## src/rtl/conv_mem_arb_pkg.sv

```systemverilog
`default_nettype none
// ============================================================================
// Module   : conv_mem_arb_pkg
// Purpose  : Shared encodings and defaults for the conv engine SRAM arbiter.
// Revision : 1.0  initial release
// ============================================================================
package conv_mem_arb_pkg;

    typedef enum logic [2:0] {
        ST_IDLE   = 3'd0,
        ST_CONV   = 3'd1,
        ST_DRAIN  = 3'd2,
        ST_HOST   = 3'd3,
        ST_FINISH = 3'd4
    } arb_state_t;

    typedef enum logic [1:0] {
        OWN_NONE = 2'd0,
        OWN_CV   = 2'd1,
        OWN_HOST = 2'd2
    } owner_t;

    localparam int DEF_HOST_MAX_WAIT = 8;
    localparam int DEF_DRAIN_CYCLES  = 4;
    localparam int DEF_HOST_BURST    = 4;

    function automatic logic [15:0] sat_inc16(input logic [15:0] v);
        return (v == 16'hFFFF) ? v : v + 16'd1;
    endfunction

endpackage
`default_nettype wire

```

## src/rtl/conv_mem_arb_port_mux.sv

```systemverilog
`default_nettype none
// ============================================================================
// Module   : arb_port_mux
// Purpose  : Priority select onto the SRAM port plus read-owner tag steering.
// Revision : 1.0  initial release
// ============================================================================
module arb_port_mux
    import conv_mem_arb_pkg::*;
#(
    parameter int ADDR_W = 16,
    parameter int DATA_W = 8
) (
    input  logic              clk,
    input  logic              reset,
    input  logic              host_allow,
    input  logic              cv_rd,
    input  logic [ADDR_W-1:0] cv_rd_addr,
    input  logic              cv_wr,
    input  logic [ADDR_W-1:0] cv_wr_addr,
    input  logic [DATA_W-1:0] cv_wdata,
    input  logic              host_req,
    input  logic              host_we,
    input  logic [ADDR_W-1:0] host_addr,
    input  logic [DATA_W-1:0] host_wdata,
    output logic              host_gnt,
    output logic              collide,
    output logic              mem_ce,
    output logic              mem_we,
    output logic [ADDR_W-1:0] mem_addr,
    output logic [DATA_W-1:0] mem_wdata,
    input  logic [DATA_W-1:0] mem_rdata,
    output logic [DATA_W-1:0] cv_rdata,
    output logic              host_rvalid,
    output logic [DATA_W-1:0] host_rdata
);

    owner_t r_tag;
    owner_t w_tag_next;
    logic   w_gnt;

    // Reset forces the port idle at once, even if conv strobes are still high.
    always_comb begin
        w_gnt     = 1'b0;
        mem_ce    = 1'b0;
        mem_we    = 1'b0;
        mem_addr  = '0;
        mem_wdata = '0;
        if (!reset) begin
            if (cv_wr) begin
                mem_ce    = 1'b1;
                mem_we    = 1'b1;
                mem_addr  = cv_wr_addr;
                mem_wdata = cv_wdata;
            end else if (cv_rd) begin
                mem_ce   = 1'b1;
                mem_addr = cv_rd_addr;
            end else if (host_req && host_allow) begin
                w_gnt     = 1'b1;
                mem_ce    = 1'b1;
                mem_we    = host_we;
                mem_addr  = host_addr;
                mem_wdata = host_wdata;
            end
        end
    end

    always_comb begin
        w_tag_next = OWN_NONE;
        if (!reset && !cv_wr) begin
            if (cv_rd)
                w_tag_next = OWN_CV;
            else if (w_gnt && !host_we)
                w_tag_next = OWN_HOST;
        end
    end

    always_ff @(posedge clk or posedge reset) begin
        if (reset)
            r_tag <= OWN_NONE;
        else
            r_tag <= w_tag_next;
    end

    assign host_gnt    = w_gnt;
    assign collide     = cv_rd & cv_wr;
    assign cv_rdata    = (r_tag == OWN_CV) ? mem_rdata : '0;
    assign host_rvalid = (r_tag == OWN_HOST);
    assign host_rdata  = (r_tag == OWN_HOST) ? mem_rdata : '0;

endmodule
`default_nettype wire

```

## src/rtl/conv_mem_arb.sv

```systemverilog
`default_nettype none
// ============================================================================
// Module   : conv_mem_arb
// Purpose  : Shares one SRAM between conv engine and host; sequences en_ctrl.
//            Optional macro ARB_STATS_EN adds stat_pause / stat_host_beats.
// Revision : 1.0  initial release
// ============================================================================
module conv_mem_arb
    import conv_mem_arb_pkg::*;
#(
    parameter int ADDR_W        = 16,
    parameter int DATA_W        = 8,
    parameter int HOST_MAX_WAIT = DEF_HOST_MAX_WAIT,
    parameter int DRAIN_CYCLES  = DEF_DRAIN_CYCLES,
    parameter int HOST_BURST    = DEF_HOST_BURST
) (
    input  logic              clk,
    input  logic              reset,
    input  logic              run,
    input  logic              conv_finish,
    output logic              conv_en,
    output logic              layer_done,
    input  logic              cv_rd,
    input  logic [ADDR_W-1:0] cv_rd_addr,
    output logic [DATA_W-1:0] cv_rdata,
    input  logic              cv_wr,
    input  logic [ADDR_W-1:0] cv_wr_addr,
    input  logic [DATA_W-1:0] cv_wdata,
    input  logic              host_req,
    input  logic              host_we,
    input  logic [ADDR_W-1:0] host_addr,
    input  logic [DATA_W-1:0] host_wdata,
    output logic              host_gnt,
    output logic              host_rvalid,
    output logic [DATA_W-1:0] host_rdata,
    output logic              mem_ce,
    output logic              mem_we,
    output logic [ADDR_W-1:0] mem_addr,
    output logic [DATA_W-1:0] mem_wdata,
    input  logic [DATA_W-1:0] mem_rdata,
    output logic              err_collide
`ifdef ARB_STATS_EN
    ,
    output logic [15:0]       stat_pause,
    output logic [15:0]       stat_host_beats
`endif
);

    localparam int WAIT_W  = $clog2(HOST_MAX_WAIT + 1);
    localparam int DRAIN_W = $clog2(DRAIN_CYCLES + 1);
    localparam int BURST_W = $clog2(HOST_BURST + 1);

    localparam logic [WAIT_W-1:0]  WAIT_LIMIT  = WAIT_W'(HOST_MAX_WAIT);
    localparam logic [DRAIN_W-1:0] DRAIN_LAST  = DRAIN_W'(DRAIN_CYCLES - 1);
    localparam logic [BURST_W-1:0] BURST_LIMIT = BURST_W'(HOST_BURST);
    localparam logic [BURST_W-1:0] BURST_LAST  = BURST_W'(HOST_BURST - 1);

    arb_state_t         r_state;
    arb_state_t         w_state_next;
    logic [WAIT_W-1:0]  r_wait_cnt;
    logic [WAIT_W-1:0]  w_wait_next;
    logic [DRAIN_W-1:0] r_drain_cnt;
    logic [BURST_W-1:0] r_burst_cnt;
    logic               r_layer_done;
    logic               r_err_collide;
    logic               w_conv_en;
    logic               w_host_allow;
    logic               w_host_gnt;
    logic               w_collide;

    arb_port_mux #(
        .ADDR_W (ADDR_W),
        .DATA_W (DATA_W)
    ) u_port_mux (
        .clk         (clk),
        .reset       (reset),
        .host_allow  (w_host_allow),
        .cv_rd       (cv_rd),
        .cv_rd_addr  (cv_rd_addr),
        .cv_wr       (cv_wr),
        .cv_wr_addr  (cv_wr_addr),
        .cv_wdata    (cv_wdata),
        .host_req    (host_req),
        .host_we     (host_we),
        .host_addr   (host_addr),
        .host_wdata  (host_wdata),
        .host_gnt    (w_host_gnt),
        .collide     (w_collide),
        .mem_ce      (mem_ce),
        .mem_we      (mem_we),
        .mem_addr    (mem_addr),
        .mem_wdata   (mem_wdata),
        .mem_rdata   (mem_rdata),
        .cv_rdata    (cv_rdata),
        .host_rvalid (host_rvalid),
        .host_rdata  (host_rdata)
    );

    // Grant window depends on state only, keeping it out of the grant/next-state loop.
    always_comb begin
        w_host_allow = 1'b0;
        case (r_state)
            ST_IDLE, ST_CONV, ST_DRAIN: w_host_allow = 1'b1;
            ST_HOST:                    w_host_allow = (r_burst_cnt < BURST_LIMIT);
            default:                    w_host_allow = 1'b0;
        endcase
    end

    // Starvation counter only lives in CONV; leaving CONV returns it to zero.
    always_comb begin
        w_wait_next = r_wait_cnt;
        if (r_state != ST_CONV || w_host_gnt)
            w_wait_next = '0;
        else if (host_req && r_wait_cnt != '1)
            w_wait_next = r_wait_cnt + WAIT_W'(1);
    end

    always_ff @(posedge clk or posedge reset) begin
        if (reset)
            r_state <= ST_IDLE;
        else
            r_state <= w_state_next;
    end

    always_comb begin
        w_state_next = r_state;
        w_conv_en    = 1'b0;
        case (r_state)
            ST_IDLE: begin
                if (run)
                    w_state_next = ST_CONV;
            end
            ST_CONV: begin
                w_conv_en = 1'b1;
                if (conv_finish)
                    w_state_next = ST_FINISH;
                else if (w_wait_next == WAIT_LIMIT)
                    w_state_next = ST_DRAIN;
            end
            ST_DRAIN: begin
                if (r_drain_cnt == DRAIN_LAST)
                    w_state_next = ST_HOST;
            end
            ST_HOST: begin
                if (!host_req || (w_host_gnt && r_burst_cnt == BURST_LAST))
                    w_state_next = ST_CONV;
            end
            ST_FINISH: begin
                if (r_drain_cnt == DRAIN_LAST)
                    w_state_next = ST_IDLE;
            end
            default: w_state_next = ST_IDLE;
        endcase
    end

    always_ff @(posedge clk or posedge reset) begin
        if (reset) begin
            r_wait_cnt    <= '0;
            r_drain_cnt   <= '0;
            r_burst_cnt   <= '0;
            r_layer_done  <= 1'b0;
            r_err_collide <= 1'b0;
        end else begin
            r_wait_cnt <= w_wait_next;

            if (w_state_next != r_state)
                r_drain_cnt <= '0;
            else if ((r_state == ST_DRAIN || r_state == ST_FINISH) && r_drain_cnt != '1)
                r_drain_cnt <= r_drain_cnt + DRAIN_W'(1);

            if (r_state != ST_HOST)
                r_burst_cnt <= '0;
            else if (w_host_gnt && r_burst_cnt != '1)
                r_burst_cnt <= r_burst_cnt + BURST_W'(1);

            r_layer_done <= (r_state == ST_FINISH) && (w_state_next == ST_IDLE);

            if (w_collide)
                r_err_collide <= 1'b1;
        end
    end

`ifdef ARB_STATS_EN
    logic [15:0] r_stat_pause;
    logic [15:0] r_stat_beats;

    always_ff @(posedge clk or posedge reset) begin
        if (reset) begin
            r_stat_pause <= '0;
            r_stat_beats <= '0;
        end else if (r_state == ST_IDLE && run) begin
            r_stat_pause <= '0;
            r_stat_beats <= '0;
        end else begin
            if (r_state == ST_CONV && w_state_next == ST_DRAIN)
                r_stat_pause <= sat_inc16(r_stat_pause);
            if (w_host_gnt)
                r_stat_beats <= sat_inc16(r_stat_beats);
        end
    end

    assign stat_pause      = r_stat_pause;
    assign stat_host_beats = r_stat_beats;
`else
    // Statistics counters are not built in this configuration.
`endif

    assign conv_en     = w_conv_en;
    assign layer_done  = r_layer_done;
    assign err_collide = r_err_collide;
    assign host_gnt    = w_host_gnt;

endmodule
`default_nettype wire

```

## config.mk

```make
export PLATFORM = ihp-sg13g2
export DESIGN_NAME = conv_mem_arb
export DESIGN_NICKNAME = d
export VERILOG_FILES = /design/src/rtl/conv_mem_arb_pkg.sv /design/src/rtl/conv_mem_arb_port_mux.sv /design/src/rtl/conv_mem_arb.sv
export SDC_FILE = /design/constraint.sdc
export NUM_CORES = 1
export LEC_CHECK = 0
export ABC_AREA = 1
export BUFFER_PORTS_ARGS = -buffer_cell sg13g2_buf_2
export CORE_UTILIZATION = 42
export CTS_CLUSTER_SIZE = 8
export DETAILED_ROUTE_END_ITERATION = 12
export PLACE_DENSITY = 0.84
export SYNTH_ARGS = -nofsm -noshare
export SYNTH_HDL_FRONTEND = slang
export SYNTH_SLANG_ARGS = --single-unit
```

## constraint.sdc

```tcl
create_clock -name clk -period 1.81 [get_ports clk]
set_clock_uncertainty 0.2 [all_clocks]
set_input_delay 0.362 -clock clk [delete_from_list [all_inputs] [get_ports clk]]
set_output_delay 0.362 -clock clk [all_outputs]
set_load 0.02 [all_outputs]
```

## ihp-sg13g2_excerpts/config.mk

```make
# Excerpt of ihp-sg13g2/config.mk
# A value set with ?= is a default, which the design's own settings replace.
export DONT_USE_CELLS += \
sg13g2_lgcp_1 \
sg13g2_sighold \
sg13g2_slgcp_1 \
sg13g2_dfrbp_2
export IO_PLACER_V ?= Metal2
export IO_PLACER_H ?= Metal3
export MIN_ROUTING_LAYER    ?= Metal2
export MAX_ROUTING_LAYER    ?= Metal5
```

## ihp-sg13g2_excerpts/tech.lef

```lef
# Excerpt of ihp-sg13g2/lef/sg13g2_tech.lef
LAYER Metal1
  TYPE ROUTING ;
  DIRECTION HORIZONTAL ;
  PITCH 0.42 ;
  WIDTH 0.16 ;
END Metal1
LAYER Metal2
  TYPE ROUTING ;
  DIRECTION VERTICAL ;
  PITCH 0.48 ;
  WIDTH 0.20 ;
END Metal2
LAYER Metal3
  TYPE ROUTING ;
  DIRECTION HORIZONTAL ;
  PITCH 0.42 ;
  WIDTH 0.20 ;
END Metal3
LAYER Metal4
  TYPE ROUTING ;
  DIRECTION VERTICAL ;
  PITCH 0.48 ;
  WIDTH 0.20 ;
END Metal4
LAYER Metal5
  TYPE ROUTING ;
  DIRECTION HORIZONTAL ;
  PITCH 0.42 ;
  WIDTH 0.20 ;
END Metal5
# Excerpt of ihp-sg13g2/lef/sg13g2_stdcell.lef
SITE CoreSite
  CLASS CORE ;
  SIZE 0.48 BY 3.78 ;
END CoreSite
```

## ihp-sg13g2_excerpts/setRC.tcl

```tcl
# Excerpt of ihp-sg13g2/setRC.tcl
# Resistance in kohm and capacitance in pF, per um of wire. Final timing uses extracted values instead.
set_layer_rc -layer Metal2 -resistance 2.53519E-03 -capacitance 1.69121E-04
set_layer_rc -layer Metal3 -resistance 1.54329E-03 -capacitance 1.82832E-04
set_layer_rc -layer Metal4 -resistance 6.31424E-04 -capacitance 1.66454E-04
set_layer_rc -layer Metal5 -resistance 6.84051E-04 -capacitance 8.57431E-05
set_wire_rc -signal -resistance 2.07259E-03 -capacitance 1.73072E-04
set_wire_rc -clock -resistance 2.48603E-03 -capacitance 1.44812E-04
```

## ihp-sg13g2_excerpts/cells.lib

```liberty
/* Excerpt of the cell library that the flow read, with its values unchanged. Cells: for some kinds
   of gate, the type with the most total area after synthesis (run 1). Some cells of the worst setup
   path after layout (run 1) are included. Delay tables are given for some arcs of that path, cut to
   the rows and columns near its slews and loads. Of an arc's conditions, only those that set its
   delay on the path are kept. Further tables are examples, with their first few index points only.
   Everything else is left out. */
/* ihp-sg13g2/lib/sg13g2_stdcell_typ_1p20V_25C.lib */
library (sg13g2_stdcell_typ_1p20V_25C) {
  delay_model : table_lookup;
  capacitive_load_unit (1,pf);
  leakage_power_unit : "1pW";
  time_unit : "1ns";
  voltage_unit : "1V";
  nom_temperature : 25;
  nom_voltage : 1.2;
  operating_conditions (sg13g2_stdcell_typ_1p20V_25C) {
    process : 1;
    temperature : 25;
    voltage : 1.2;
  }
  lu_table_template (TIMING_DELAY_7x7ds1) {
    variable_1 : input_net_transition;
    variable_2 : total_output_net_capacitance;
  }
  power_lut_template (passive_POWER_7x1ds1) {
    variable_1 : input_transition_time;
  }
  cell (sg13g2_a221oi_1) {
    area : 14.5152;
    cell_leakage_power : 157.856;
    pin (Y) {
      direction : "output";
      function : "!((A1*A2)+(B1*B2)+C1)";
      max_capacitance : 0.3;
      timing () {
        related_pin : "B1";
        timing_sense : negative_unate;
        timing_type : combinational;
        when : "(A1 * !A2 * B2 * !C1)";
        cell_fall (TIMING_DELAY_7x7ds1) {
          index_1 ("0.0186, 0.0966");
          index_2 ("0.001, 0.0234");
          values ( \
            "0.0456987, 0.140543", \
            "0.0772352, 0.182867" \
          );
        }
      }
    }
    pin (A1) {
      direction : "input";
      capacitance : 0.00296655;
      rise_capacitance : 0.00294125;
      fall_capacitance : 0.00299185;
    }
    pin (A2) {
      direction : "input";
      capacitance : 0.00300247;
      rise_capacitance : 0.00305076;
      fall_capacitance : 0.00295419;
    }
    pin (B1) {
      direction : "input";
      capacitance : 0.00292453;
      rise_capacitance : 0.00291621;
      fall_capacitance : 0.00293285;
    }
    pin (B2) {
      direction : "input";
      capacitance : 0.00302059;
      rise_capacitance : 0.00308525;
      fall_capacitance : 0.00295594;
    }
    pin (C1) {
      direction : "input";
      capacitance : 0.0028559;
      rise_capacitance : 0.00293337;
      fall_capacitance : 0.00277843;
    }
  }
  cell (sg13g2_buf_2) {
    area : 9.072;
    pin (X) {
      direction : "output";
      function : "A";
      max_capacitance : 0.6;
      timing () {
        related_pin : "A";
        timing_sense : positive_unate;
        timing_type : combinational;
        cell_rise (TIMING_DELAY_7x7ds1) {
          index_1 ("0.0186, 0.0966");
          index_2 ("0.001, 0.0468");
          values ( \
            "0.0560683, 0.126202", \
            "0.0935084, 0.164723" \
          );
        }
      }
    }
    pin (A) {
      direction : "input";
      capacitance : 0.00261926;
      rise_capacitance : 0.002663;
      fall_capacitance : 0.00257552;
    }
  }
  cell (sg13g2_buf_4) {
    area : 14.5152;
    pin (X) {
      direction : "output";
      function : "A";
      max_capacitance : 1.2;
      timing () {
        related_pin : "A";
        timing_sense : positive_unate;
        timing_type : combinational;
        cell_rise (TIMING_DELAY_7x7ds1) {
          index_1 ("0.0186, 0.0966");
          index_2 ("0.001, 0.0936, 0.156");
          values ( \
            "0.0708627, 0.146472, 0.190494", \
            "0.112562, 0.189354, 0.233147" \
          );
        }
      }
    }
    pin (A) {
      direction : "input";
      capacitance : 0.00370215;
      rise_capacitance : 0.0038592;
      fall_capacitance : 0.00354511;
    }
  }
  cell (sg13g2_dfrbpq_1) {
    area : 48.9888;
    cell_leakage_power : 510.516;
    pin (Q) {
      direction : "output";
      function : "IQ";
      max_capacitance : 0.3;
      timing () {
        related_pin : "CLK";
        timing_sense : non_unate;
        timing_type : rising_edge;
        cell_fall (TIMING_DELAY_7x7ds1) {
          index_1 ("0.0186, 0.0966");
          index_2 ("0.0234, 0.039");
          values ( \
            "0.209118, 0.243731", \
            "0.246853, 0.281603" \
          );
        }
      }
    }
    pin (CLK) {
      direction : "input";
      capacitance : 0.00276968;
      rise_capacitance : 0.00296935;
      fall_capacitance : 0.00253673;
      internal_power () {
        rise_power (passive_POWER_7x1ds1) {
          index_1 ("0.0186, 0.0966, 0.174");
          values ( \
            "0.0110468, 0.0106605, 0.0106869" \
          );
        }
      }
    }
    pin (D) {
      direction : "input";
      capacitance : 0.00141962;
      rise_capacitance : 0.00140953;
      fall_capacitance : 0.00142972;
    }
    pin (RESET_B) {
      direction : "input";
      capacitance : 0.00508666;
      rise_capacitance : 0.00509659;
      fall_capacitance : 0.00507838;
    }
    ff (IQ,IQN) {
      clear : "RESET_B'";
      clocked_on : "CLK";
      next_state : "D";
    }
  }
  cell (sg13g2_inv_1) {
    area : 5.4432;
    cell_leakage_power : 63.0032;
    pin (Y) {
      direction : "output";
      function : "!(A)";
      max_capacitance : 0.3;
    }
    pin (A) {
      direction : "input";
      capacitance : 0.00286745;
      rise_capacitance : 0.0029192;
      fall_capacitance : 0.00281571;
    }
  }
  cell (sg13g2_nand2_1) {
    area : 7.2576;
    pin (Y) {
      direction : "output";
      function : "!(A*B)";
      max_capacitance : 0.3;
      timing () {
        related_pin : "B";
        timing_sense : negative_unate;
        timing_type : combinational;
        cell_fall (TIMING_DELAY_7x7ds1) {
          index_1 ("0.0186, 0.0966, 0.174");
          index_2 ("0.001, 0.0234");
          values ( \
            "0.0350609, 0.128175", \
            "0.0596944, 0.16506", \
            "0.0739712, 0.196359" \
          );
        }
      }
    }
    pin (A) {
      direction : "input";
      capacitance : 0.00288593;
      rise_capacitance : 0.00292764;
      fall_capacitance : 0.00284422;
    }
    pin (B) {
      direction : "input";
      capacitance : 0.00297812;
      rise_capacitance : 0.00309603;
      fall_capacitance : 0.0028602;
    }
  }
  cell (sg13g2_nor2_1) {
    area : 7.2576;
    cell_leakage_power : 82.9235;
    pin (Y) {
      direction : "output";
      function : "!(A+B)";
      max_capacitance : 0.3;
    }
    pin (A) {
      direction : "input";
      capacitance : 0.00304068;
      rise_capacitance : 0.00301218;
      fall_capacitance : 0.00306918;
    }
    pin (B) {
      direction : "input";
      capacitance : 0.00291906;
      rise_capacitance : 0.00299277;
      fall_capacitance : 0.00284534;
    }
  }
  cell (sg13g2_nor2_2) {
    area : 10.8864;
    pin (Y) {
      direction : "output";
      function : "!(A+B)";
      max_capacitance : 0.3;
      timing () {
        related_pin : "A";
        timing_sense : negative_unate;
        timing_type : combinational;
        cell_rise (TIMING_DELAY_7x7ds1) {
          index_1 ("0.0966, 0.174, 0.3294");
          index_2 ("0.001, 0.0234");
          values ( \
            "0.0627281, 0.136898", \
            "0.0745904, 0.16073", \
            "0.0886413, 0.198483" \
          );
        }
      }
      timing () {
        related_pin : "B";
        timing_sense : negative_unate;
        timing_type : combinational;
        cell_rise (TIMING_DELAY_7x7ds1) {
          index_1 ("0.0186, 0.0966");
          index_2 ("0.001, 0.0234");
          values ( \
            "0.0310609, 0.0993172", \
            "0.0515849, 0.133242" \
          );
        }
      }
    }
    pin (A) {
      direction : "input";
      capacitance : 0.00580332;
      rise_capacitance : 0.0057576;
      fall_capacitance : 0.00584904;
    }
    pin (B) {
      direction : "input";
      capacitance : 0.00560432;
      rise_capacitance : 0.00575112;
      fall_capacitance : 0.00545751;
    }
  }
  cell (sg13g2_o21ai_1) {
    area : 9.072;
    cell_leakage_power : 126.64;
    pin (Y) {
      direction : "output";
      function : "!((A1+A2)*B1)";
      max_capacitance : 0.3;
    }
    pin (A1) {
      direction : "input";
      capacitance : 0.00337155;
      rise_capacitance : 0.00346418;
      fall_capacitance : 0.00327892;
    }
    pin (A2) {
      direction : "input";
      capacitance : 0.0033406;
      rise_capacitance : 0.00352754;
      fall_capacitance : 0.00315366;
    }
    pin (B1) {
      direction : "input";
      capacitance : 0.00320963;
      rise_capacitance : 0.00329962;
      fall_capacitance : 0.00311964;
    }
  }
}
```

Word-level counts from Yosys, hierarchy flattened

Cells that the tools add are included.

Bits in registers: 17
Input bits: 80
Output and inout bits: 47
Word-level logic and storage cells: 86

Add/sub/neg operators: 3
$lt $le $gt $ge: 1
Equality and inequality tests: 15
Mux-type cells: 39
Bitwise gates (word level): 1
Reductions and logical operators: 20

Operators with widths:

| cell                                                   | number |
|---|---|
| 2-to-1 mux 16 bit                                      | 4 |
| 2-to-1 mux 8 bit                                       | 6 |
| 2-to-1 mux 3 bit                                       | 10 |
| case mux 3 bit (5 select lines)                        | 1 |
| == test 3 x 2 -> 1 bit (second input constant)         | 4 |
| 2-to-1 mux 1 bit                                       | 12 |
| logical AND 1 bit                                      | 8 |
| 2-to-1 mux 4 bit                                       | 2 |
| adder 3 x 1 -> 3 bit (second input constant)           | 2 |
| zero test 3 bit                                        | 2 |
| 2-to-1 mux 2 bit                                       | 3 |
| inequality test 3 bit (second input constant)          | 2 |
| adder 4 x 1 -> 4 bit (second input constant)           | 1 |
| == test 4 bit (second input constant)                  | 1 |
| zero test 1 bit                                        | 4 |
| inequality test 4 bit (second input constant)          | 1 |
| nonzero test 2 bit                                     | 2 |
| == test 3 x 1 -> 1 bit (second input constant)         | 1 |
| == test 3 bit (second input constant)                  | 1 |
| logical OR 1 bit                                       | 3 |
| less-than comparator 3 bit (second input constant)     | 1 |
| inequality test 3 x 1 -> 1 bit (second input constant) | 1 |
| inequality test 3 x 2 -> 1 bit (second input constant) | 1 |
| inequality test 3 bit                                  | 1 |
| 5 further kinds                                        | 5 |

Logic depth before layout (Yosys ltp)

Gate-level depths: netlist (run 1).

Depth after elaboration: 16
Depth in mapped cells: 12

By module

From an unflattened synthesis (run 1), not the netlist that was laid out.

Cell total of the unflattened synthesis: 266
Area total of the unflattened synthesis: 2830.4 um^2

Modules (own cells, without submodules):

| module       | instances | cells an instance | area each (um^2) |
|---|---|---|---|
| conv_mem_arb | 1         | 108               | 1456.9 |
| arb_port_mux | 1         | 158               | 1373.5 |

Worst setup path before layout (run 1)

OpenSTA, ideal clock, no wires.

Path type: in2out
From: input port reset
To: output port mem_addr[10]
Arrival time: 1161 ps
Setup slack: 87 ps
Stages: 4
Path buffers: 1
Cell sequence: inv_1 buf_1 o21ai_1 nor2_1

Cells in the longest elaborated chain, start to end: 1

RTL lines:

| item              | RTL line                    | RTL |
|---|---|---|
| start, declared   | conv_mem_arb.sv:18          | `input logic reset,` |
| 2-to-1 mux 16 bit | conv_mem_arb_port_mux.sv:48 | `if (!reset) begin` |
| end, declared     | conv_mem_arb.sv:38          | `output logic [ADDR_W-1:0] mem_addr,` |

No other way between the ends.

Worst setup path after layout (run 1)

From: register r_state[2]
To: output port mem_addr[10]

Cells in the longest elaborated chain, start to end: 8
Elaborated cells between the ends (all ways): 11
Classes of those cells: eq/ne: 3; mux: 5; reduce/logical: 3

RTL lines:

| item                                           | RTL line                    | RTL |
|---|---|---|
| start, declared                                | conv_mem_arb.sv:58          | `arb_state_t r_state;` |
| start signal, assigned                         | conv_mem_arb.sv:122         | `r_state <= w_state_next;` |
| == test 3 x 2 -> 1 bit (tied with other cells) | conv_mem_arb.sv:102         | `case (r_state)` |
| OR reduction 3 bit                             | conv_mem_arb.sv:102         |  |
| case mux 1 bit (2 select lines) (*)            | conv_mem_arb.sv:102         |  |
| logical AND 1 bit (*)                          | conv_mem_arb_port_mux.sv:57 | `end else if (host_req && host_allow) begin` |
| 2-to-1 mux 16 bit (*)                          | conv_mem_arb_port_mux.sv:57 |  |
| 2-to-1 mux 16 bit (*)                          | conv_mem_arb_port_mux.sv:54 | `end else if (cv_rd) begin` |
| 2-to-1 mux 16 bit (*)                          | conv_mem_arb_port_mux.sv:49 | `if (cv_wr) begin` |
| 2-to-1 mux 16 bit (*)                          | conv_mem_arb_port_mux.sv:48 |  |

Mark *: on every way between the ends. The rest lies on a longest branch, timed or not.

Cells and area after synthesis (run 1), for the excerpt's cell types

Cells by type:

| cell type                     | number | area (um^2) |
|---|---|---|
| dfrbpq_1                      | 17     | 832.8 |
| nor2_1                        | 44     | 319.3 |
| o21ai_1                       | 26     | 235.9 |
| a221oi_1                      | 16     | 232.2 |
| inv_1                         | 38     | 206.8 |
| nand2_1                       | 27     | 196.0 |
| nor2_2                        | 2      | 21.8 |
| types not in the excerpt (15) | 57     | 542.5 |
| all cells                     | 227    | 2587.3 |

Worst setup path after layout (run 1), arc by arc

With extracted wires. A load is pins plus wire; the timer also models wire resistance, so a delay can differ from the table's value at that load.

Path type: reg2out
Launch clock arrival: 0.1833 ns

Arcs:

| cell type | pins   | edges      | input wire delay (ns) | input transition (ns) | output load (pF) | cell delay (ns) | arrival at the output (ns) |
|---|---|---|---|---|---|---|---|
| dfrbpq_1  | CLK->Q | rise->fall | 0.0000                | 0.0353                | 0.0385           | 0.2502          | 0.4335 |
| nor2_2    | A->Y   | fall->rise | 0.0008                | 0.1230                | 0.0111           | 0.1019          | 0.5362 |
| nand2_1   | B->Y   | rise->fall | 0.0002                | 0.0704                | 0.0102           | 0.0929          | 0.6293 |
| nor2_2    | B->Y   | fall->rise | 0.0001                | 0.0733                | 0.0142           | 0.0912          | 0.7206 |
| buf_4     | A->X   | rise->rise | 0.0001                | 0.0811                | 0.0346           | 0.1318          | 0.8525 |
| a221oi_1  | B1->Y  | rise->fall | 0.0004                | 0.0511                | 0.0049           | 0.0761          | 0.9290 |
| nor2_1    | B->Y   | fall->rise | 0.0000                | 0.0950                | 0.0052           | 0.0850          | 1.0140 |
| buf_2     | A->X   | rise->rise | 0.0000                | 0.0725                | 0.0244           | 0.1180          | 1.1321 |

Arrival time: 1.1324 ns
Required time: 1.2480 ns
Setup slack: 0.1156 ns

==> impl_metrics.json, run 1 <==
{
  "layout_commonest_cell": "buf_2",
  "max_slew_margin": 0.902,
  "status": "complete, no violations",
  "syn_avg_cell_area_um2": 11.4,
  "place_congestion": 0.596,
  "nFillCells": 349,
  "gr-usage-all-layers": 0.0847,
  "setup_viol": 0,
  "drive_above_1_share": 0.397,
  "die_w_um": 113,
  "hold_class": "register to register",
  "powerDensity_mw_per_mm2": 309,
  "synth.ff_latch_count": 17,
  "yosysSeqAreaShare": 0.322,
  "clk_latency_ns": 0.19,
  "ir_drop_mv": 1.86,
  "slew_violations": 0,
  "fanout_violations": 0,
  "slowest_stage": "dfrbpq_1",
  "wl_per_cell_um": 21.5,
  "metal3_length_um": 3240,
  "syn_to_final_growth_pct": 51.9,
  "post-route-period-util": 0.936,
  "metal2_length_um": 4570,
  "crit_family": "simple AND/OR/NAND/NOR gates",
  "dp_hpwl_um": 7030,
  "crit_fanout": 8,
  "placement_rows": 20,
  "antenna_found_initial": 0,
  "routed_wl_um": 8030,
  "htreeDepth": 2,
  "power.leakage_nw": 140,
  "arrival_ns": 1.13,
  "vias_per_cell": 5.14,
  "crit_buf_inv": 2,
  "final_cell_mix": "buf_2 (129), nor2_1 (43), inv_1 (41), nand2_1 (27), o21ai_1 (26)",
  "cts.sinks": 17,
  "drv_cap": 0,
  "drt_iter0_drc": 143,
  "clk_pin_slew_worst_paths_ns": 0.04,
  "worstPathCellList": "nor2_2 -> nand2_1 -> nor2_2 -> buf_4 -> a221oi_1 -> nor2_1 -> buf_2",
  "worstSetupPathType": "register to output pin",
  "crit_top_cell": "nor2_2",
  "synth_area_mm2": 0.00259,
  "ys_warn_count": 1,
  "core_area_mm2": 0.00588,
  "num_antenna_cells": 0,
  "fmax_mhz": 590,
  "worstPathRequired_ns": 1.25,
  "num_vias": 1918,
  "crit_path_end_kind": "output pin",
  "wl_metal4_um": 220,
  "first_pass_iters": 4,
  "dieArea_mm2": 0.0129,
  "cts_tree": "built",
  "placed_cells": 365,
  "ant_nets": 0,
  "syn_inst": 227,
  "cts_hold_buf": 0,
  "drc": 0,
  "first_global_vias": 1845,
  "cts_setup_buffers": 0,
  "worstMarginPinSlew_ns": 0.246,
  "ctsResizeCount": 0,
  "min_period_ns": 1.69,
  "grt_max_degree": 9,
  "grt_overflow": 0,
  "clockBufferDepth": 2,
  "initial_utilization": 0.440,
  "grt_pass1_wl_um": 11900,
  "nets": 452,
  "hold_viol_final": 0,
  "power.total_mw": 1.21,
  "max_stage_delay_ns": 0.25,
  "instances_no_fill": 373,
  "numCtsBuffers": 5,
  "synth_nets": 307,
  "pin_count": 127,
  "well_tap_count": 0,
  "io_buffers": 126,
  "synthDistinctLibCells": 22,
  "die_h_um": 113,
  "worstSetupStartpointType": "register",
  "ctsRootBufferMaster": "buf_4"
}
## final timing paths
path	startpoint	to	slack [ns]	cells after the start
setup / recovery	r_state[2]$_DFF_PP0_	mem_addr[10]	0.12	7
hold / removal	err_collide$_DFFE_PP0P_	err_collide$_DFFE_PP0P_	0.09	1
setup reg to reg	r_state[1]$_DFF_PP0_	r_drain_cnt[2]$_DFFE_PP0P_	0.29	11
hold reg to reg	err_collide$_DFFE_PP0P_	err_collide$_DFFE_PP0P_	0.09	1
max in group asynchronous	reset	layer_done$_DFF_PP0_	0.71	4
min in group asynchronous	reset	err_collide$_DFFE_PP0P_	0.42	3
## report_power, final
group          internal [mW]  switching [mW]
logic                  0.185           0.225
clock network          0.106          0.0906
registers              0.577          0.0308
## per-layer routing
layer   vias to the layer above  GRT usage  share of wire
Metal2                      820      0.228           0.57
Metal1                     1049          -              -
Metal4                        0          0          0.027
Metal5                        -          0              0
Metal3                       49      0.123           0.40
## cells in the mapped netlist
library cell	n	area [µm²]
a21o_1	1	12.7
a21oi_1	8	72.6
a221oi_1	16	232
a22oi_1	1	10.8
and3_1	1	12.7
buf_1	8	58.1
dfrbpq_1	17	833
inv_1	38	207
inv_2	1	7.26
nand2_1	27	196
nand2_2	4	43.5
nand2b_1	3	27.2
nand3_1	9	81.6
nor2_1	44	319
nor2_2	2	21.8
nor2b_1	6	54.4
nor2b_2	3	38.1
nor3_1	9	81.6
nor3_2	1	16.3
nor4_1	1	10.9
o21ai_1	26	236
xnor2_1	1	14.5
## logic make-up after synthesis
family,after synthesis,share of synthesized area
AO/OA/AOI/OAI,52,0.218
XOR/XNOR,1,0.00561
buffers and inverters,47,0.105
flip-flops,17,0.322
AND/OR/NAND/NOR,110,0.349
## sequential cells by signal, indices dropped and copies added, names as in the netlist
register and count:
err_collide 1, layer_done 1, r_burst_cnt 3, r_drain_cnt 3, r_state 3, r_wait_cnt 4, u_port_mux.r_tag 2
## layout make-up
class / count / area [µm²] / share of cell area
timing repair buffer: 146 / 1310 / 0.333
clock inverter: 3 / 16.3 / 0.00416
clock buffer: 5 / 72.6 / 0.0185
multi-input combinational: 163 / 1490 / 0.378
sequential: 17 / 833 / 0.212
inverter: 39 / 214 / 0.0545
## metrics by stage
step / setup TNS [ns] / cell area, µm² / hold slack (ns) / setup WS (ns) / util
floorplan: 0 / 2590 / 0.0646 / 0.0866 / -
global placement: 0 / 3820 / 0.0739 / 0.0589 / 0.650
detailed placement: 0 / 3820 / 0.0761 / 0.0430 / 0.650
CTS: 0 / 3910 / 0.0880 / 0.0187 / 0.665
global route: -0.00335 / 3930 / 0.0959 / -0.00335 / 0.669
finish: 0 / 3930 / 0.0852 / 0.116 / 0.669
Note: power is estimated with default switching activity, not from simulation.
==> inputs of run 2 (changes only) <==
--- a/config.mk
+++ b/config.mk
@@ -7,7 +7,9 @@
 export LEC_CHECK = 0
 export ABC_AREA = 1
 export BUFFER_PORTS_ARGS = -buffer_cell sg13g2_buf_2
-export CORE_UTILIZATION = 42
+export CELL_PAD_IN_SITES_DETAIL_PLACEMENT = 1
+export CELL_PAD_IN_SITES_GLOBAL_PLACEMENT = 2
+export CORE_UTILIZATION = 21
 export CTS_CLUSTER_SIZE = 8
 export DETAILED_ROUTE_END_ITERATION = 12
 export PLACE_DENSITY = 0.84
==> run 2 against run 1 <==
Against the previous run: power increased by 0.52%; utilization decreased by 33 points; sequential share of layout area about the same; maximum frequency increased by 0.20%; hold slack improved by 0.0014 ns; non-clock buffer count increased by 2; via count increased by 0.78%; critical path type unchanged; critical endpoint is now mem_addr[2]; highest routed layer unchanged.
==> impl_metrics.json, run 2 (synthesis results as in run 1) <==
{
  "cts_tree": "built",
  "nets": 454,
  "wl_metal4_um": 86,
  "cts.sinks": 17,
  "largest-register": "r_wait_cnt",
  "startpoint": "r_state[1]$_DFF_PP0_",
  "slowest_stage": "dfrbpq_1",
  "post-route-period-util": 0.934,
  "slew_violations": 0,
  "wl_per_cell_um": 25.4,
  "min_period_ns": 1.69,
  "worstSetupPathType": "register to output pin",
  "largest_register_ffs": 4,
  "clk_latency_ns": 0.18,
  "power.leakage_nw": 464,
  "hp-start": "err_collide$_DFFE_PP0P_",
  "max_stage_delay_ns": 0.23,
  "ctsRootBufferMaster": "buf_4",
  "tns_ns": 0,
  "crit_fanout": 8,
  "status": "complete, no violations",
  "numCtsBuffers": 5,
  "hold_slack_ns": 0.0867,
  "clockBufferDepth": 2,
  "drive_above_1_share": 0.397,
  "first_pass_iters": 4,
  "num_antenna_cells": 0,
  "die_h_um": 146,
  "metal2_length_um": 5400,
  "grt_overflow": 0,
  "layout_commonest_cell": "buf_2",
  "ant_nets": 0,
  "grt_pass1_wl_um": 14300,
  "syn_to_final_growth_pct": 52.3,
  "arrival_ns": 1.13,
  "worstPathCellList": "nand3_1 -> nand2_1 -> nor2_2 -> buf_2 -> a221oi_1 -> nor2_1 -> buf_2",
  "place_congestion": 0.601,
  "worstMarginPinSlew_ns": 0.233,
  "final_cell_mix": "buf_2 (130), nor2_1 (43), inv_1 (41), nand2_1 (27), o21ai_1 (26)",
  "drc": 0,
  "core_area_mm2": 0.0117,
  "placement_rows": 28,
  "crit_path_end_kind": "output pin",
  "ir_drop_mv": 2.94,
  "hold_class": "register to register",
  "io_buffers": 126,
  "dp_hpwl_um": 8380,
  "max_slew_margin": 0.907,
  "dieArea_mm2": 0.0213,
  "metal3_length_um": 4030,
  "crit_top_cell": "buf_2",
  "grt_max_degree": 9,
  "fanout_violations": 0,
  "htreeDepth": 2,
  "num_vias": 1933,
  "initial_utilization": 0.221,
  "powerDensity_mw_per_mm2": 310,
  "routed_wl_um": 9520,
  "gr-usage-all-layers": 0.0594,
  "drv_cap": 0,
  "crit_buf_inv": 2,
  "setup_viol": 0,
  "antenna_found_initial": 0,
  "fmax_mhz": 591,
  "grt_setup_unrepaired": "no",
  "r2r-start": "r_state[1]$_DFF_PP0_",
  "clk_pin_slew_worst_paths_ns": 0.04,
  "worstPathRequired_ns": 1.25,
  "crit_family": "simple AND/OR/NAND/NOR gates",
  "die_w_um": 146,
  "drt_iter0_drc": 111,
  "first_global_vias": 2094,
  "worstSetupStartpointType": "register",
  "cts_hold_buf": 0,
  "hold_viol_final": 0,
  "pin_count": 127,
  "vias_per_cell": 5.15,
  "well_tap_count": 0
}
[run 2: cell count changes in the layout (fill, tap and decap cells not counted)]
cell	previous run	this run
buf_1	15	17
buf_2	129	130
buf_4	7	6
dfrbpq_1	17	16
dfrbpq_2	0	1
[run 2: timing repair]
item,CTS,global route
endpoints found under the setup margin,1,16
pin swaps,0,1
setup buffers,0,1
gates resized for setup,1,4
[run 2: power by group]
group          switching [mW]  internal (mW)  total (mW)
Clock                  0.0873          0.106       0.194
Combinational           0.235          0.183       0.418
Sequential             0.0301          0.579       0.609
[run 2: per-layer routing]
metal   share of wire  track usage
Metal4         0.0090            0
Metal2           0.57        0.154
Metal5              0            0
Metal3           0.42       0.0911
[run 2: final timing paths]
path	to	slack [ns]	cells after the start
max in group asynchronous	r_wait_cnt[2]$_DFF_PP0_	0.62	4
worst max register to register	r_drain_cnt[1]$_DFFE_PP0P_	0.22	12
worst min register to register	err_collide$_DFFE_PP0P_	0.09	1
worst min-delay path	err_collide$_DFFE_PP0P_	0.09	1
min in group asynchronous	err_collide$_DFFE_PP0P_	0.49	3
worst max-delay path	mem_addr[2]	0.12	7
[run 2: layout make-up]
class / instances / area, µm²
clock buffer: 5 / 72.6
clock inverter: 3 / 16.3
fill: 941 / 7740
inverter: 39 / 214
multi-input combinational: 163 / 1490
sequential: 17 / 835
timing repair buffer: 148 / 1320
[run 2: stage by stage]
step	util	cells	total power [mW]	setup WS, ns	cell area (µm²)
after floorplan	-	227	0.855	0.0866	2590
after global placement	0.328	366	1.02	0.0471	3830
after detailed placement	0.328	366	1.03	0.0224	3830
after CTS	0.336	374	1.23	0.0363	3920
after global routing	0.337	375	1.29	0.00430	3940
final	0.337	375	1.22	0.119	3940
==> inputs of run 3 (changes only) <==
--- a/config.mk
+++ b/config.mk
@@ -5,14 +5,14 @@
 export SDC_FILE = /design/constraint.sdc
 export NUM_CORES = 1
 export LEC_CHECK = 0
-export ABC_AREA = 1
 export BUFFER_PORTS_ARGS = -buffer_cell sg13g2_buf_2
+export CAP_MARGIN = 40
 export CELL_PAD_IN_SITES_DETAIL_PLACEMENT = 1
 export CELL_PAD_IN_SITES_GLOBAL_PLACEMENT = 2
-export CORE_UTILIZATION = 21
+export CORE_UTILIZATION = 23
 export CTS_CLUSTER_SIZE = 8
 export DETAILED_ROUTE_END_ITERATION = 12
-export PLACE_DENSITY = 0.84
+export PLACE_DENSITY = 0.85
 export SYNTH_ARGS = -nofsm -noshare
 export SYNTH_HDL_FRONTEND = slang
 export SYNTH_SLANG_ARGS = --single-unit
==> run 3 against run 2 <==
Against the previous run: utilization rose by 1.8 points; clock power is 2% higher; synthesized area up 8.2%; first-iteration DRC count unchanged; non-clock buffer count increased by 14; worst setup slack worse by 0.084 ns; power is 2.2% higher; global-route usage is 0.53 points higher; hold slack improved by 0.0027 ns; final cell count is 1.3% lower; combinational power is 10% higher; count of clock-buffer cells in the layout unchanged; highest routed layer is now Metal5.
==> impl_metrics.json, run 3 <==
{
  "status": "complete, no violations",
  "worstSetupStartpointType": "primary input",
  "crit_path_end_kind": "output pin",
  "fin_ws_ns": 0.0351,
  "fin_util": 0.356,
  "grt_overflow": 0,
  "die_w_um": 145,
  "num_vias": 2026,
  "synth.largest_area_cell": "dfrbpq_1",
  "drive_above_1_share": 0.395,
  "core_area_mm2": 0.0116,
  "worstPathRequired_ns": 1.25,
  "crit_fanout": 7,
  "fanout_violations": 0,
  "nets": 449,
  "dpl_cell_area_mm2": 0.00399,
  "nFillCells": 916,
  "syn_inst": 217,
  "final_cell_mix": "buf_2 (131), nor2b_1 (33), buf_1 (28), and2_1 (22), nor2_1 (18)",
  "drt_iter0_drc": 111,
  "fin_area_mm2": 0.00414,
  "cts_tree": "built",
  "worstMarginPinSlew_ns": 0.272,
  "largest-register": "r_wait_cnt",
  "fmax_mhz": 563,
  "min_period_ns": 1.77,
  "ys_warn_count": 1,
  "hold_class": "register to register",
  "first_global_vias": 2172,
  "cts_hold_buf": 0,
  "dp_hpwl_um": 8840,
  "grt_max_degree": 9,
  "gr-usage-all-layers": 0.0647,
  "layout_commonest_cell": "buf_2",
  "dieArea_mm2": 0.0211,
  "ant_nets": 0,
  "io_buffers": 126,
  "num_antenna_cells": 0,
  "wl_per_cell_um": 27.9,
  "hold_viol_final": 0,
  "well_tap_count": 0,
  "clk_pin_slew_worst_paths_ns": 0.04,
  "grt_setup_unrepaired": "yes",
  "grtUsagemetal2": 0.177,
  "vias_per_cell": 5.48,
  "max_slew_margin": 0.891,
  "synth_comb_area_leader": "simple AND/OR/NAND/NOR gates",
  "slew_violations": 0,
  "routed_wl_um": 10300,
  "synth_area_leaders": "dfrbpq_1 (30%), nor2b_1 (11%), a221oi_1 (8.8%)",
  "htreeDepth": 2,
  "numCtsBuffers": 5,
  "power.total_mw": 1.25,
  "arrival_ns": 1.21,
  "synth_xor_area_frac": 0.00519,
  "place_congestion": 0.579,
  "clk_latency_ns": 0.19,
  "ir_drop_mv": 3.24,
  "cts.sinks": 17,
  "ctsRootBufferMaster": "buf_4",
  "place_ws_ns": 0.00902,
  "largest_register_ffs": 4,
  "pin_count": 127,
  "die_h_um": 145,
  "synthTopCellsByCount": "nor2b_1 (33), and2_1 (22), nor2_1 (18)",
  "grt_pass1_wl_um": 15500,
  "clockBufferDepth": 2,
  "powerDensity_mw_per_mm2": 302,
  "first_pass_iters": 4,
  "post-route-period-util": 0.981,
  "synthMuxAreaShare": 0,
  "initial_utilization": 0.241,
  "gr-usage-metal3": 0.0923,
  "syn_avg_cell_area_um2": 12.9,
  "setup_viol": 0,
  "synth_nets": 297,
  "synth_area_mm2": 0.00280,
  "power.leakage_nw": 452,
  "drc": 0,
  "ys.flop_type": "dfrbpq_1",
  "yosys.cell_count.top_type": "nor2b_1",
  "yosysSeqAreaShare": 0.298,
  "synthDistinctLibCells": 27,
  "synth_top_cell_area_share": 0.298,
  "synth.ff_latch_count": 17,
  "placement_rows": 28,
  "antenna_found_initial": 0,
  "busiest_layer": "Metal2",
  "tns_ns": 0,
  "worstSetupPathType": "primary input to output pin",
  "syn_to_final_growth_pct": 47.8,
  "metal4_usage": 0,
  "synth-compound-area-share": 0.213,
  "synthSimpleGateAreaFrac": 0.390,
  "drv_cap": 0
}
==> run 3: cell count changes in the layout (fill, tap and decap cells not counted), moves of 20 or more <==
cell     delta
nand2_1    -20
and2_1     +22
nor2_1     -25
o21ai_1    -20
inv_1      -28
nor2b_1    +27
==> run 3: repair_timing <==
| item | 4_1_cts | 5_1_grt |
|---|---|---|
| setup buffers | 3 | 1 |
| endpoints found under the setup margin | 20 | 24 |
| resized for setup | 3 | 5 |
| pin swaps | 3 | 5 |
==> run 3: area by class of cell <==
class                   instances  area [µm²]  area share
flip-flops and latches         17         838       0.203
inverters                      10        54.4      0.0132
repair buffers                162        1440       0.349
clock inverters                 3        16.3     0.00395
clock buffers                   5        72.6      0.0175
multi-input cells             173        1710       0.414
==> run 3: routing by layer <==
metal	vias up	wire, µm
Metal2	917	6080
Metal4	2	161
Metal1	1086	-
Metal3	21	4070
Metal5	-	10
==> run 3: final timing paths <==
check,depth (start not counted),slack [ns],start,to
max,8,0.04,host_req,mem_addr[5]
max reg2reg,7,0.27,r_state[1]$_DFF_PP0_,r_drain_cnt[0]$_DFFE_PP0P_
min in group asynchronous,3,0.39,reset,r_burst_cnt[0]$_DFFE_PP0P_
min,1,0.09,err_collide$_DFFE_PP0P_,err_collide$_DFFE_PP0P_
max in group asynchronous,4,0.72,reset,layer_done$_DFF_PP0_
min reg2reg,1,0.09,err_collide$_DFFE_PP0P_,err_collide$_DFFE_PP0P_
==> run 3: cells by family after synthesis <==
kind of cell | after synthesis
flip-flops | 17
AND/OR/NAND/NOR | 120
AO/OA/AOI/OAI | 52
XOR/XNOR | 1
buffers and inverters | 27
==> run 3: worst max-delay path, cell delays in order <==
cell	delay, ns
buf_2	0.06
inv_1	0.05
nor4_2	0.17
buf_8	0.12
buf_4	0.11
a221oi_1	0.11
nor3_2	0.10
buf_2	0.13
==> run 3: power breakdown <==
part           internal, mW  switching (mW)
logic                 0.208           0.251
registers             0.568          0.0222
clock network         0.106          0.0912
==> run 3: metrics by stage <==
| stage | instances | hold WS (ns) |
|---|---|---|
| 5_1_grt | 370 | 0.107 |
| 6_report | 370 | 0.0894 |
| 3_3_place_gp | 358 | 0.0751 |
| 2_1_floorplan | 217 | 0.0795 |
| 3_5_place_dp | 358 | 0.0843 |
| 4_1_cts | 369 | 0.0958 |
